--- config.mk ---
export PLATFORM = asap7
export DESIGN_NAME = branch_hazard_ctrl
export DESIGN_NICKNAME = d
export VERILOG_FILES = /design/src/rtl/branch_hazard_ctrl.sv
export SDC_FILE = /design/constraint.sdc
export NUM_CORES = 1
export LEC_CHECK = 0
export BUFFER_PORTS_ARGS = -buffer_cell BUFx2_ASAP7_75t_R
export CORE_ASPECT_RATIO = 1.75
export CORE_MARGIN = 1
export CORE_UTILIZATION = 43
export CORNER = BC
export CTS_CLUSTER_SIZE = 28
export DETAILED_ROUTE_END_ITERATION = 10
export HOLD_SLACK_MARGIN = 3.0
export MAX_ROUTING_LAYER = M5
export PLACE_DENSITY = 0.7
export SYNTH_ARGS = -nofsm -noshare
export SYNTH_HDL_FRONTEND = slang
export SYNTH_SLANG_ARGS = --single-unit
--- constraint.sdc ---
# times in ps, capacitances in fF
create_clock -name clk -period 229 [get_ports clk]
set_clock_uncertainty 20 [all_clocks]
set_input_delay 45.8 -clock clk [delete_from_list [all_inputs] [get_ports clk]]
set_output_delay 45.8 -clock clk [all_outputs]
set_load 3 [all_outputs]
--- src/rtl/branch_hazard_ctrl.sv ---
// branch_hazard_ctrl
//   Hazard controller for branches resolved in the ID stage of a 5-stage
//   MIPS pipeline. It detects operand hazards between the branch in ID and
//   older instructions in EX and MEM. It then stalls, forwards or flushes.
//   It also keeps saturating counts of stall and flush cycles.
//
// Ports
//   clk, reset                   clock (rising edge), async active-high reset
//   ID_Branch, ID_Rs, ID_Rt      branch in ID and its source registers
//   Branch_Taken                 ID comparator result
//   EX_RegWrite/MemRead/Rd       instruction in EX
//   MEM_RegWrite/MemRead/Rd      instruction in MEM
//   Perf_Clear                   synchronous clear of both counters
//   PCWrite, IFID_Write          0 = hold PC / IF/ID
//   IDEX_Bubble                  1 = zero ID/EX control bits
//   IFID_Flush                   1 = load a nop into IF/ID
//   ForwardA, ForwardB           00 regfile, 01 EX result, 10 EX/MEM result
//   Stall_Count, Flush_Count     saturating perf counters
module branch_hazard_ctrl #(
  parameter int CNT_W = 16
) (
  input  logic             clk,
  input  logic             reset,
  input  logic             ID_Branch,
  input  logic [4:0]       ID_Rs,
  input  logic [4:0]       ID_Rt,
  input  logic             Branch_Taken,
  input  logic             EX_RegWrite,
  input  logic             EX_MemRead,
  input  logic [4:0]       EX_Rd,
  input  logic             MEM_RegWrite,
  input  logic             MEM_MemRead,
  input  logic [4:0]       MEM_Rd,
  input  logic             Perf_Clear,
  output logic             PCWrite,
  output logic             IFID_Write,
  output logic             IDEX_Bubble,
  output logic             IFID_Flush,
  output logic [1:0]       ForwardA,
  output logic [1:0]       ForwardB,
  output logic [CNT_W-1:0] Stall_Count,
  output logic [CNT_W-1:0] Flush_Count
);

  typedef enum logic {RUN = 1'b0, HOLD = 1'b1} state_t;

  state_t state_reg, state_next;

  logic [CNT_W-1:0] stall_count_reg, flush_count_reg;

  // Register matches. Register $zero never creates a dependency.
  logic ex_rs, ex_rt, mem_rs, mem_rt;
  logic ld1, ld2, stall, flush;

  assign ex_rs  = (EX_Rd  != 5'd0) && (EX_Rd  == ID_Rs);
  assign ex_rt  = (EX_Rd  != 5'd0) && (EX_Rd  == ID_Rt);
  assign mem_rs = (MEM_Rd != 5'd0) && (MEM_Rd == ID_Rs);
  assign mem_rt = (MEM_Rd != 5'd0) && (MEM_Rd == ID_Rt);

  assign ld1 = ID_Branch && EX_MemRead  && (ex_rs  || ex_rt);
  assign ld2 = ID_Branch && MEM_MemRead && (mem_rs || mem_rt);

  // State register
  always_ff @(posedge clk or posedge reset) begin
    if (reset) begin
      state_reg <= RUN;
    end else begin
      state_reg <= state_next;
    end
  end

  // Next-state logic. LD1 takes precedence over LD2 because it needs the
  // extra HOLD cycle.
  always_comb begin
    state_next = RUN;
    case (state_reg)
      RUN:     state_next = ld1 ? HOLD : RUN;
      HOLD:    state_next = RUN;
      default: state_next = RUN;
    endcase
  end

  // Output logic (Mealy). In HOLD the load has moved to MEM. The stall is
  // unconditional there, so LD2 is not looked at again.
  always_comb begin
    stall = 1'b0;
    case (state_reg)
      RUN:     stall = ld1 || ld2;
      HOLD:    stall = 1'b1;
      default: stall = 1'b0;
    endcase

    // The branch is not resolved while it is stalled, so a stall suppresses the flush.
    flush       = ID_Branch && Branch_Taken && !stall;
    PCWrite     = !stall;
    IFID_Write  = !stall;
    IDEX_Bubble = stall;
    IFID_Flush  = flush;

    // Only ALU producers are forwarded. EX is checked first because it holds the youngest value.
    ForwardA = 2'b00;
    ForwardB = 2'b00;
    if (ID_Branch) begin
      if (EX_RegWrite && !EX_MemRead && ex_rs)
        ForwardA = 2'b01;
      else if (MEM_RegWrite && !MEM_MemRead && mem_rs)
        ForwardA = 2'b10;
      if (EX_RegWrite && !EX_MemRead && ex_rt)
        ForwardB = 2'b01;
      else if (MEM_RegWrite && !MEM_MemRead && mem_rt)
        ForwardB = 2'b10;
    end
  end

  // Saturating perf counters. A clear takes priority over an increment.
  localparam logic [CNT_W-1:0] ONE = {{(CNT_W-1){1'b0}}, 1'b1};

  always_ff @(posedge clk or posedge reset) begin
    if (reset) begin
      stall_count_reg <= '0;
      flush_count_reg <= '0;
    end else if (Perf_Clear) begin
      stall_count_reg <= '0;
      flush_count_reg <= '0;
    end else begin
      if (stall && !(&stall_count_reg))
        stall_count_reg <= stall_count_reg + ONE;
      if (flush && !(&flush_count_reg))
        flush_count_reg <= flush_count_reg + ONE;
    end
  end

  assign Stall_Count = stall_count_reg;
  assign Flush_Count = flush_count_reg;

endmodule

Word level (Yosys, flattened, before mapping)
Index checks and enable logic that the tools add are counted.
W data, S select, Z words.
{"block": "word_totals", "ff_bits": 33, "wordCells": 55}
{"block": "op_classes", "n_reduce_logical": 32, "mux": 13, "n_bitwise": 1, "n_eq_ne": 4, "addsub": 2}
{"operator": "$mux W16", "n": 4}
{"operator": "$add A16 B1 Y16 const B", "n": 2}
{"operator": "$reduce_and A16 Y1", "n": 2}
{"operator": "$eq A5 B5 Y1", "n": 4}
{"operator": "$logic_and A1 B1 Y1", "n": 18}
{"operator": "$mux W2", "n": 6}
{"operator": "$reduce_bool A5 Y1", "n": 2}
{"operator": "$logic_not A1 Y1", "n": 5}
{"operator": "$pmux W1 S2", "n": 2}
{"operator": "$reduce_bool A2 Y1", "n": 2}
{"operator": "$logic_or A1 B1 Y1", "n": 3}
{"operator": "$mux W1", "n": 1}
{"operator": "$not A1 Y1", "n": 1}

Logic depth before layout (Yosys ltp)
Gate-level depths: netlist (run 1).
{"block": "logic_depth", "word_depth": 11, "ltp_mapped": 8}

Worst setup path before layout (run 1)
OpenSTA, ideal clock, no wires.
{"block": "synth_path", "path_kind": "reg-to-reg", "start": "register stall_count_reg[3], in the netlist Stall_Count[3]", "end": "register stall_count_reg[13], in the netlist Stall_Count[13]", "synth_period_minus_slack_ps": 261.2, "path_buffers": 1, "arrival_ps": 226.4, "setup_time_ps": 14.8, "slack_ps": -32.2, "required_time_ps": 194.2, "stages_incl_launch_ff": 8, "path_cell_list": "DFFASRHQNx1 -> OR5x1 -> OR5x1 -> OR2x2 -> OA31x2 -> BUFx6f -> NAND2x2 -> AND3x2"}
{"block": "synth_between", "elab_chain_cells": 4}
{"item": "start: declaration", "line_no": "49", "rtl": "logic [CNT_W-1:0] stall_count_reg, flush_count_reg;"}
{"item": "start signal: assignment", "line_no": "127", "rtl": "stall_count_reg <= stall_count_reg + ONE;"}
{"item": "parallel branches: the longest is 4 deep, another holds $add A16 B1 Y16"}
Several ways; the timed one is not identified. The select of a mux whose other input is x is not followed.
A chain may end at the register's enable or synchronous reset.

Worst setup path after layout (run 1)
{"block": "layout_path", "start": "register stall_count_reg[0], in the netlist Stall_Count[0]", "end": "register stall_count_reg[4], in the netlist Stall_Count[4]"}
Same word-level chain as after synthesis.

==> key figures, run 1 <==
Finish
  – Fillers: 410
  – Commonest non-fill, non-tap cells in the layout: BUFx3, BUFx2, INVx1
  – Ant diodes: 0
  – Non-Filler Instances: 504
  – Fin nets: 446
  – Most common cell after layout, fill and taps aside: BUFx3
  – Share of cells above drive strength 1: 50.2%
  – Layout overhead on the synthesized area: 52.2%

Clock tree
  – CTS max path bufs: 2
  – Clock root cell: BUFx4
  – Clock sink total: 33
  – Clock slew at reported path FFs: 17 ps
  – Worst skew pair latency: 41 ps
  – Cts bufs inserted: 5
  – H-tree depth: 2
  – CTS tree: done

Outcome
  – Failing checks: negative setup slack
  – Status: finished, violations left

Routing
  – Post-DRT Antenna Nets: 0
  – M3 Routed Length: 529 um
  – M2 WL: 261 um
  – Remaining DRCs: 0
  – Wire per inst: 1.77 um
  – Vias per cell: 6.02
  – Vias: 3035
  – WL M4: 61 um
  – WL final: 893 um
  – Number of DRC markers in iteration 0: 50
  – Drt pass-1 iters: 2

Global routing
  – GRT Util Overall: 11.5%
  – GRT busiest layer: M3
  – Global Route M2 Usage: 13.9%
  – First-pass GRT wire length: 1360 um
  – Total grt overflow: 0
  – Grt M4 use: 2.41%
  – Maximum number of pins on one net before global-route repair: 34
  – M3 Usage GRT: 22.0%
  – Number of global-route vias before repair: 3015

Floorplanning
  – Initial Util: 44.2%
  – Die width: 8.76 um
  – Rows: 43
  – Placeable core region: 77.7 um^2
  – Die area: 121 um^2
  – Die Span Y: 13.8 um
  – # IOs: 69

Synth
  – Synth Cell Area: 34.4 um^2
  – Seq/Total Area, Yosys: 36.4%
  – Mean area per synthesized cell: 0.134 um^2
  – Syn Inst Count: 257
  – Dominant synthesized flop cell: DFFASRHQNx1
  – Seq cells post-synth: 33
  – Post-synth ARST share: 100%
  – Synth Warn #: 1
  – Synth unique cells: 31

Timing
  – # setup viols final: 31
  – Fin crit share: 109%
  – Crit path time final: 250 ps
  – Fin. max-slew vios: 0
  – Final hold vios: 0
  – RSZ-0062 raised after global routing: yes
  – Slew Limit Headroom: 71.7%
  – Hold WS: 3.48 ps
  – Tightest Pin Transition: 90.6 ps
  – Crit path setup slack, layout: -20.7 ps
  – Max Freq: 4000 MHz

Worst setup path
  – Worst setup SP type: flip-flop
  – CP Max Fanout: 5
  – Crit. End Element: flip-flop
  – CP Data Required Time: 239 ps
  – Worst Path Arrival: 259 ps
  – Worst setup path class: flip-flop to flip-flop

Power
  – Pwr/cell area: 8420 mW/mm^2
  – Leakage: 34.7 nW
  – Worst vdd ir: 0.00375 V
  – Total power: 0.441 mW

Min path
  – Hold WC Path Type: input pin to async pin

Place
  – Placed insts: 477
  – Detailed Place HPWL: 630 um
  – Buffers on Ports: 68
  – GPL Wtd Cong: 0.632

Job
  – Max Cap Viol: 0
-- final timing paths --
check	from	end	slack, ps	cells past startpoint
worst max-delay path	Stall_Count[0]$_DFFE_PP0P_	Stall_Count[4]$_DFFE_PP0P_	-21	7
worst min-delay path	reset	Flush_Count[3]$_DFFE_PP0P_	3	3
worst max register to register	Stall_Count[0]$_DFFE_PP0P_	Stall_Count[4]$_DFFE_PP0P_	-21	7
worst min register to register	Stall_Count[15]$_DFFE_PP0P_	Stall_Count[15]$_DFFE_PP0P_	22	1
max in group asynchronous	reset	Stall_Count[15]$_DFFE_PP0P_	158	3
min in group clk	Perf_Clear	Stall_Count[15]$_DFFE_PP0P_	9	3
-- cell usage after synthesis, types with 3 or more instances --
cell type	instances	share of area (%)
INVx1	42	5.3
DFFASRHQNx1	33	36
XNOR2x2	22	10
AND3x1	19	4.8
AO21x1	16	4.1
OR3x1	13	3.3
NOR2x1	11	2.8
AND2x2	9	2.3
OAI21x1	9	3.1
OA211x2	8	2.7
OR4x1	8	2.4
OR2x2	7	1.8
AND5x1	6	2.0
BUFx2	6	1.3
NAND2x1	6	1.5
OR5x1	6	2.0
AND4x1	4	1.2
AO31x2	4	2.7
AOI21x1	4	1.4
BUFx3	4	1.0
OA21x2	4	1.2
AND3x2	3	0.89
AOI211x1	3	1.5
NOR3x1	3	1.4
-- repair_timing --
action	CTS	global route
resized for setup	53	18
setup endpoints to repair	32	33
setup buffers	9	6
pin swaps	37	18
hold buffers	0	0
cloned	3	1
-- metrics by stage --
step / worst slack, ps / util [%] / cell area [um^2] / TNS [ps]
finish: -20.7 / 67.3 / 52.3 / -328
global route: -25.5 / 67.3 / 52.3 / -448
CTS: -21.7 / 65.5 / 51.0 / -314
detailed placement: -28.9 / 60.0 / 46.7 / -761
global placement: -25.8 / 60.0 / 46.7 / -676
floorplan: -30.5 / - / 36.4 / -390
-- worst max-delay path: stages (launching register included) --
cell and delay [ps]:
DFFASRHQNx1 45, OR5x1 44, OR5x1 35, BUFx3 19, NOR2x1 9, AO31x2 24
BUFx2 20, OA211x2 21
-- cell type report --
class / count / area, um^2 / share of cell area (%)
Sequential cell: 33 / 12.5 / 23.9
Tie cell: 33 / 1.44 / 2.76
Timing Repair Buffer: 130 / 12.3 / 23.5
Clock buffer: 8 / 1.09 / 2.09
Multi-Input combinational cell: 172 / 20.6 / 39.4
Inverter: 42 / 1.85 / 3.54
Tap cell: 86 / 2.51 / 4.80
-- per-layer routing --
layer,vias to the layer above,share of wire [%]
M7,-,0
M6,0,0
M5,0,4.6
M4,43,6.8
M3,171,59
M2,1644,29
M1,1177,-
-- cell families (layout without fill, tap and decap cells) --
family | count (synthesis) | count (layout) | synth area share, %
AO/OA/AOI/OAI | 51 | 52 | 17.9
AND/OR/NAND/NOR | 97 | 98 | 27.2
flip-flops | 33 | 33 | 36.4
other | 1 | 33 | 0.127
XOR/XNOR | 22 | 22 | 10.3
buffers and inverters | 53 | 180 | 8.06
-- report_power, final --
part           leakage (nW)  total (mW)  switching, mW  internal, mW
Clock                 0.913       0.200         0.0796         0.121
Sequential             3.28       0.121       0.000913         0.120
Combinational          30.5       0.120         0.0548        0.0647
Total                  34.7       0.441          0.135         0.305
Note: power is estimated with default switching activity, not from simulation.
==> run 2, diff against run 1 <==
--- a/config.mk
+++ b/config.mk
@@ -6,7 +6,7 @@
 export NUM_CORES = 1
 export LEC_CHECK = 0
 export BUFFER_PORTS_ARGS = -buffer_cell BUFx2_ASAP7_75t_R
-export CORE_ASPECT_RATIO = 1.75
+export CORE_ASPECT_RATIO = 0.8
 export CORE_MARGIN = 1
 export CORE_UTILIZATION = 43
 export CORNER = BC
==> key figures, run 2 (synthesis gave the netlist of run 1 again) <==
Worst setup path
  – Worst setup path class: input pin to output pin
  – R2R Setup Slk: -10 ps
  – CP Data Required Time: 163 ps
  – CP Max Fanout: 5
  – Worst setup SP type: input pin
  – Crit. End Element: output pin
  – Worst Path Arrival: 177 ps

Outcome
  – Status: finished, violations left
  – Failing checks: negative setup slack

Clock tree
  – CTS tree: done
  – H-tree depth: 2
  – CTS max path bufs: 2
  – Clock slew at reported path FFs: 23 ps
  – Clock sink total: 33
  – Cts bufs inserted: 5
  – Worst skew pair latency: 39 ps
  – Clock root cell: BUFx2

Timing
  – Max Freq: 4110 MHz
  – Crit path time final: 243 ps
  – RSZ-0062 raised after global routing: yes
  – Slew Limit Headroom: 68.7%
  – Fin crit share: 106%
  – Final hold vios: 0
  – Fin. max-slew vios: 0
  – Total negative setup slack: -158 ps
  – # setup viols final: 29
  – Crit path setup slack, layout: -14.1 ps
  – Tightest Pin Transition: 100 ps

Routing
  – M3 Routed Length: 425 um
  – WL final: 888 um
  – Top Metal Used: M5
  – Wire per inst: 1.84 um
  – Drt pass-1 iters: 3
  – M2 WL: 335 um
  – Post-DRT Antenna Nets: 0
  – Remaining DRCs: 0
  – Vias: 3118
  – Number of DRC markers in iteration 0: 58
  – WL M4: 90 um
  – Vias per cell: 6.47

Power
  – Cell-internal power: 0.282 mW
  – Leakage: 35.7 nW
  – Total power: 0.415 mW
  – Worst vdd ir: 0.00391 V
  – Sequential share of power: 29.0%
  – Pwr/cell area: 7930 mW/mm^2
  – P_sw: 0.132 mW
  – Sw Ratio: 31.9%
  – Logic pwr share: 29.0%
  – Clock power share: 42.0%

Min path
  – Hold WC Path Type: input pin to async pin

Finish
  – Share of cells above drive strength 1: 51.7%
  – Fillers: 410
  – Most common cell after layout, fill and taps aside: BUFx3
  – Fin nets: 452
  – Ant diodes: 0
  – Layout overhead on the synthesized area: 52.2%
  – Fin area: 52.3 um^2
  – Commonest non-fill, non-tap cells in the layout: BUFx3, BUFx2, INVx1

Global routing
  – Number of global-route vias before repair: 2875
  – Maximum number of pins on one net before global-route repair: 20
  – First-pass GRT wire length: 1390 um
  – GRT Util Overall: 11.6%
  – Total grt overflow: 0

Place
  – Dpl cell area: 46.2 um^2
  – Detailed Place HPWL: 625 um
  – GPL Wtd Cong: 0.561
  – Buffers on Ports: 68
  – Setup Slack @ Placement: -27.1 ps

Job
  – Max Cap Viol: 0

Floorplanning
  – Die width: 12.0 um
  – # IOs: 69
  – Placeable core region: 77.8 um^2
  – Rows: 29
  – Die Span Y: 10.0 um
  – Initial Util: 44.2%
  – Die area: 120 um^2
==> run 2: area by class of cell <==
| cell class | count | area [um^2] | share of cell area, % |
|---|---|---|---|
| timing repair buffer | 137 | 13.0 | 25.0 |
| tap | 58 | 1.69 | 3.23 |
| clock buffer | 8 | 0.948 | 1.81 |
| tie | 33 | 1.44 | 2.76 |
| sequential | 33 | 12.5 | 23.9 |
| inverter | 42 | 1.85 | 3.54 |
| multi-input combinational | 171 | 20.8 | 39.8 |
==> run 2: power groups by stage <==
| stage | Clock (mW) | Combinational, mW | Sequential (mW) |
|---|---|---|---|
| final | 0.174 | 0.120 | 0.120 |
| after floorplan | 0 | 0.0702 | 0.125 |
| after detailed placement | 0 | 0.0982 | 0.124 |
| after global routing | 0.183 | 0.124 | 0.120 |
| after CTS | 0.176 | 0.114 | 0.120 |
| after global placement | 0 | 0.0976 | 0.124 |
==> run 2: final timing paths <==
check,startpoint,endpoint,cells after the start
min in group clk,Perf_Clear,Stall_Count[15]$_DFFE_PP0P_,3
worst max register to register,Stall_Count[2]$_DFFE_PP0P_,Stall_Count[14]$_DFFE_PP0P_,8
worst min-delay path,reset,Stall_Count[1]$_DFFE_PP0P_,2
worst max-delay path,EX_Rd[0],IFID_Flush,7
max in group asynchronous,reset,Flush_Count[13]$_DFFE_PP0P_,3
worst min register to register,Stall_Count[15]$_DFFE_PP0P_,Stall_Count[15]$_DFFE_PP0P_,1
==> run 2: metrics by stage <==
step | hold WS [ps] | std cells | utilization [%]
floorplan | 20.3 | 289 | -
global placement | 23.1 | 450 | 59.3
detailed placement | 24.4 | 450 | 59.3
CTS | 3.45 | 473 | 64.8
global route | 7.07 | 482 | 67.2
finish | 5.12 | 482 | 67.2
==> run 2: repair_timing <==
item	4_1_cts	5_1_grt
gates cloned	2	0
pin swaps	46	17
setup endpoints to repair	37	36
gates resized for setup	51	24
hold buffers	0	1
setup buffers	13	8
endpoints found under the hold margin	0	1
==> run 2: critical path, cell delays in order <==
cell and delay, ps:
BUFx12f 10, XNOR2x2 21, AND5x2 32, OAI21x1 11, AND3x4 27, AND2x4 15
BUFx6f 12
==> run 2: per-layer routing <==
metal	GRT usage [%]	up-vias
M1	-	1185
M2	20.9	1668
M3	17.4	221
M4	2.36	44
M5	2.92	0
M6	-	0
M7	-	-
==> run 3, diff against run 2 <==
--- a/config.mk
+++ b/config.mk
@@ -15,6 +15,7 @@
 export HOLD_SLACK_MARGIN = 3.0
 export MAX_ROUTING_LAYER = M5
 export PLACE_DENSITY = 0.7
+export RECOVER_POWER = 100
 export SYNTH_ARGS = -nofsm -noshare
 export SYNTH_HDL_FRONTEND = slang
 export SYNTH_SLANG_ARGS = --single-unit
==> key figures, run 3 (synthesis gave the netlist of run 1 again) <==
Routing
  – Number of DRC markers in iteration 0: 48
  – Wire per inst: 1.85 um
  – Remaining DRCs: 0
  – Post-DRT Antenna Nets: 0
  – Vias: 3115
  – Vias per cell: 6.46
  – WL final: 890 um
  – Drt pass-1 iters: 3

Min path
  – Hold WC Path Type: input pin to async pin

Finish
  – Layout overhead on the synthesized area: 51.0%
  – Commonest non-fill, non-tap cells in the layout: BUFx2, BUFx3, INVx1
  – Final Util: 66.7%
  – Share of cells above drive strength 1: 51.7%
  – Fin area: 51.9 um^2
  – Ant diodes: 0
  – Fin nets: 452
  – Most common cell after layout, fill and taps aside: BUFx2
  – Non-Filler Instances: 482

Clock tree
  – Worst skew pair latency: 39 ps
  – CTS tree: done
  – Cts bufs inserted: 5
  – Clock root cell: BUFx2
  – Clock sink total: 33
  – Clock slew at reported path FFs: 23 ps
  – H-tree depth: 2
  – CTS max path bufs: 2

Worst setup path
  – Worst setup path class: input pin to output pin
  – Worst setup SP type: input pin
  – Slowest stage delay, CP: 32 ps
  – R2R Setup Slk: -11 ps
  – Crit. End Element: output pin
  – CP Data Required Time: 163 ps
  – CP Max Fanout: 5
  – Reg2Reg Depth: 8
  – Critical-path cell list: BUFx12f > XNOR2x2 > AND5x2 > OAI21x1 > AND3x4 > AND2x4 > BUFx6f
  – Critical Path Slowest Stage Cell: AND5x2
  – Reg-to-reg endpoint: Stall_Count[14]$_DFFE_PP0P_
  – Worst Path Arrival: 177 ps
  – RR Startpoint: Stall_Count[2]$_DFFE_PP0P_

Floorplanning
  – Die width: 12.0 um
  – Rows: 29
  – Die area: 120 um^2
  – # IOs: 69
  – Placeable core region: 77.8 um^2
  – Die Span Y: 10.0 um
  – Initial Util: 44.2%

Global routing
  – Total grt overflow: 0
  – Maximum number of pins on one net before global-route repair: 20
  – Number of global-route vias before repair: 2875
  – First-pass GRT wire length: 1390 um
  – GRT Util Overall: 11.6%

Timing
  – Fin. max-slew vios: 0
  – Fin crit share: 106%
  – Tightest Pin Transition: 93.2 ps
  – Hold WS: 4.47 ps
  – Max Freq: 4120 MHz
  – Slew Limit Headroom: 70.9%
  – RSZ-0062 raised after global routing: yes
  – Final hold vios: 0
  – Crit path time final: 243 ps
  – # setup viols final: 32
  – Total negative setup slack: -155 ps
  – Crit path setup slack, layout: -13.9 ps

Power
  – Pwr/cell area: 7980 mW/mm^2
  – Worst vdd ir: 0.00392 V
  – Total power: 0.414 mW
  – Leakage: 34.5 nW

Place
  – Detailed Place HPWL: 625 um
  – Dpl cell area: 46.2 um^2
  – Buffers on Ports: 68
  – Placed insts: 450
  – GPL Wtd Cong: 0.561
  – Setup Slack @ Placement: -27.1 ps

Job
  – Max Cap Viol: 0

Outcome
  – Status: finished, violations left
  – Failing checks: negative setup slack
## run 3: power by group
part / total (mW) / internal (mW) / switching (mW)
clock network: 0.175 / 0.0978 / 0.0770
logic: 0.119 / 0.0639 / 0.0551
registers: 0.120 / 0.119 / 0.000928
total: 0.414 / 0.281 / 0.133
## run 3: how the worst max path moves through the flow
stage | endpoint | startpoint | cells after the start | slack, ps
6_report | IFID_Flush | EX_Rd[0] | 7 | -14
5_1_grt | IFID_Flush | EX_Rd[0] | 7 | -16
4_1_cts | IFID_Flush | EX_Rd[0] | 7 | -11
3_5_place_dp | IFID_Flush | EX_Rd[1] | 7 | -27
3_3_place_gp | IFID_Flush | EX_Rd[1] | 7 | -26
2_1_floorplan | Stall_Count[13]$_DFFE_PP0P_ | Stall_Count[3]$_DFFE_PP0P_ | 7 | -31
## run 3: critical path, delay by kind of cell
| kind | cells | cell delay, ps |
|---|---|---|
| buf+inv | 2 | 22 |
| simple gates | 3 | 74 |
| compound gates | 1 | 11 |
| xor+xnor | 1 | 21 |
## run 3: final cells by class
| class | instances | area [um^2] |
|---|---|---|
| Tap cell | 58 | 1.69 |
| Sequential cell | 33 | 12.5 |
| Clock buffer | 8 | 0.948 |
| Inverter | 42 | 1.85 |
| Fill cell | 422 | 25.9 |
| Tie cell | 33 | 1.44 |
| Timing Repair Buffer | 137 | 12.7 |
| Multi-Input combinational cell | 171 | 20.8 |
## run 3: per-layer routing
metal	vias to the layer above	GRT usage, %	wire, um
M7	-	-	0
M1	1185	-	-
M3	221	17.4	429
M4	44	2.36	87
M5	0	2.92	36
M2	1665	20.9	335
M6	0	-	0
## run 3: what timing repair did
item	4_1_cts	5_1_grt
endpoints found under the hold margin	0	1
pin swaps	46	17
gates cloned	2	0
setup buffers	13	8
hold buffers	0	1
resized for setup	51	24
setup endpoints to repair	37	36
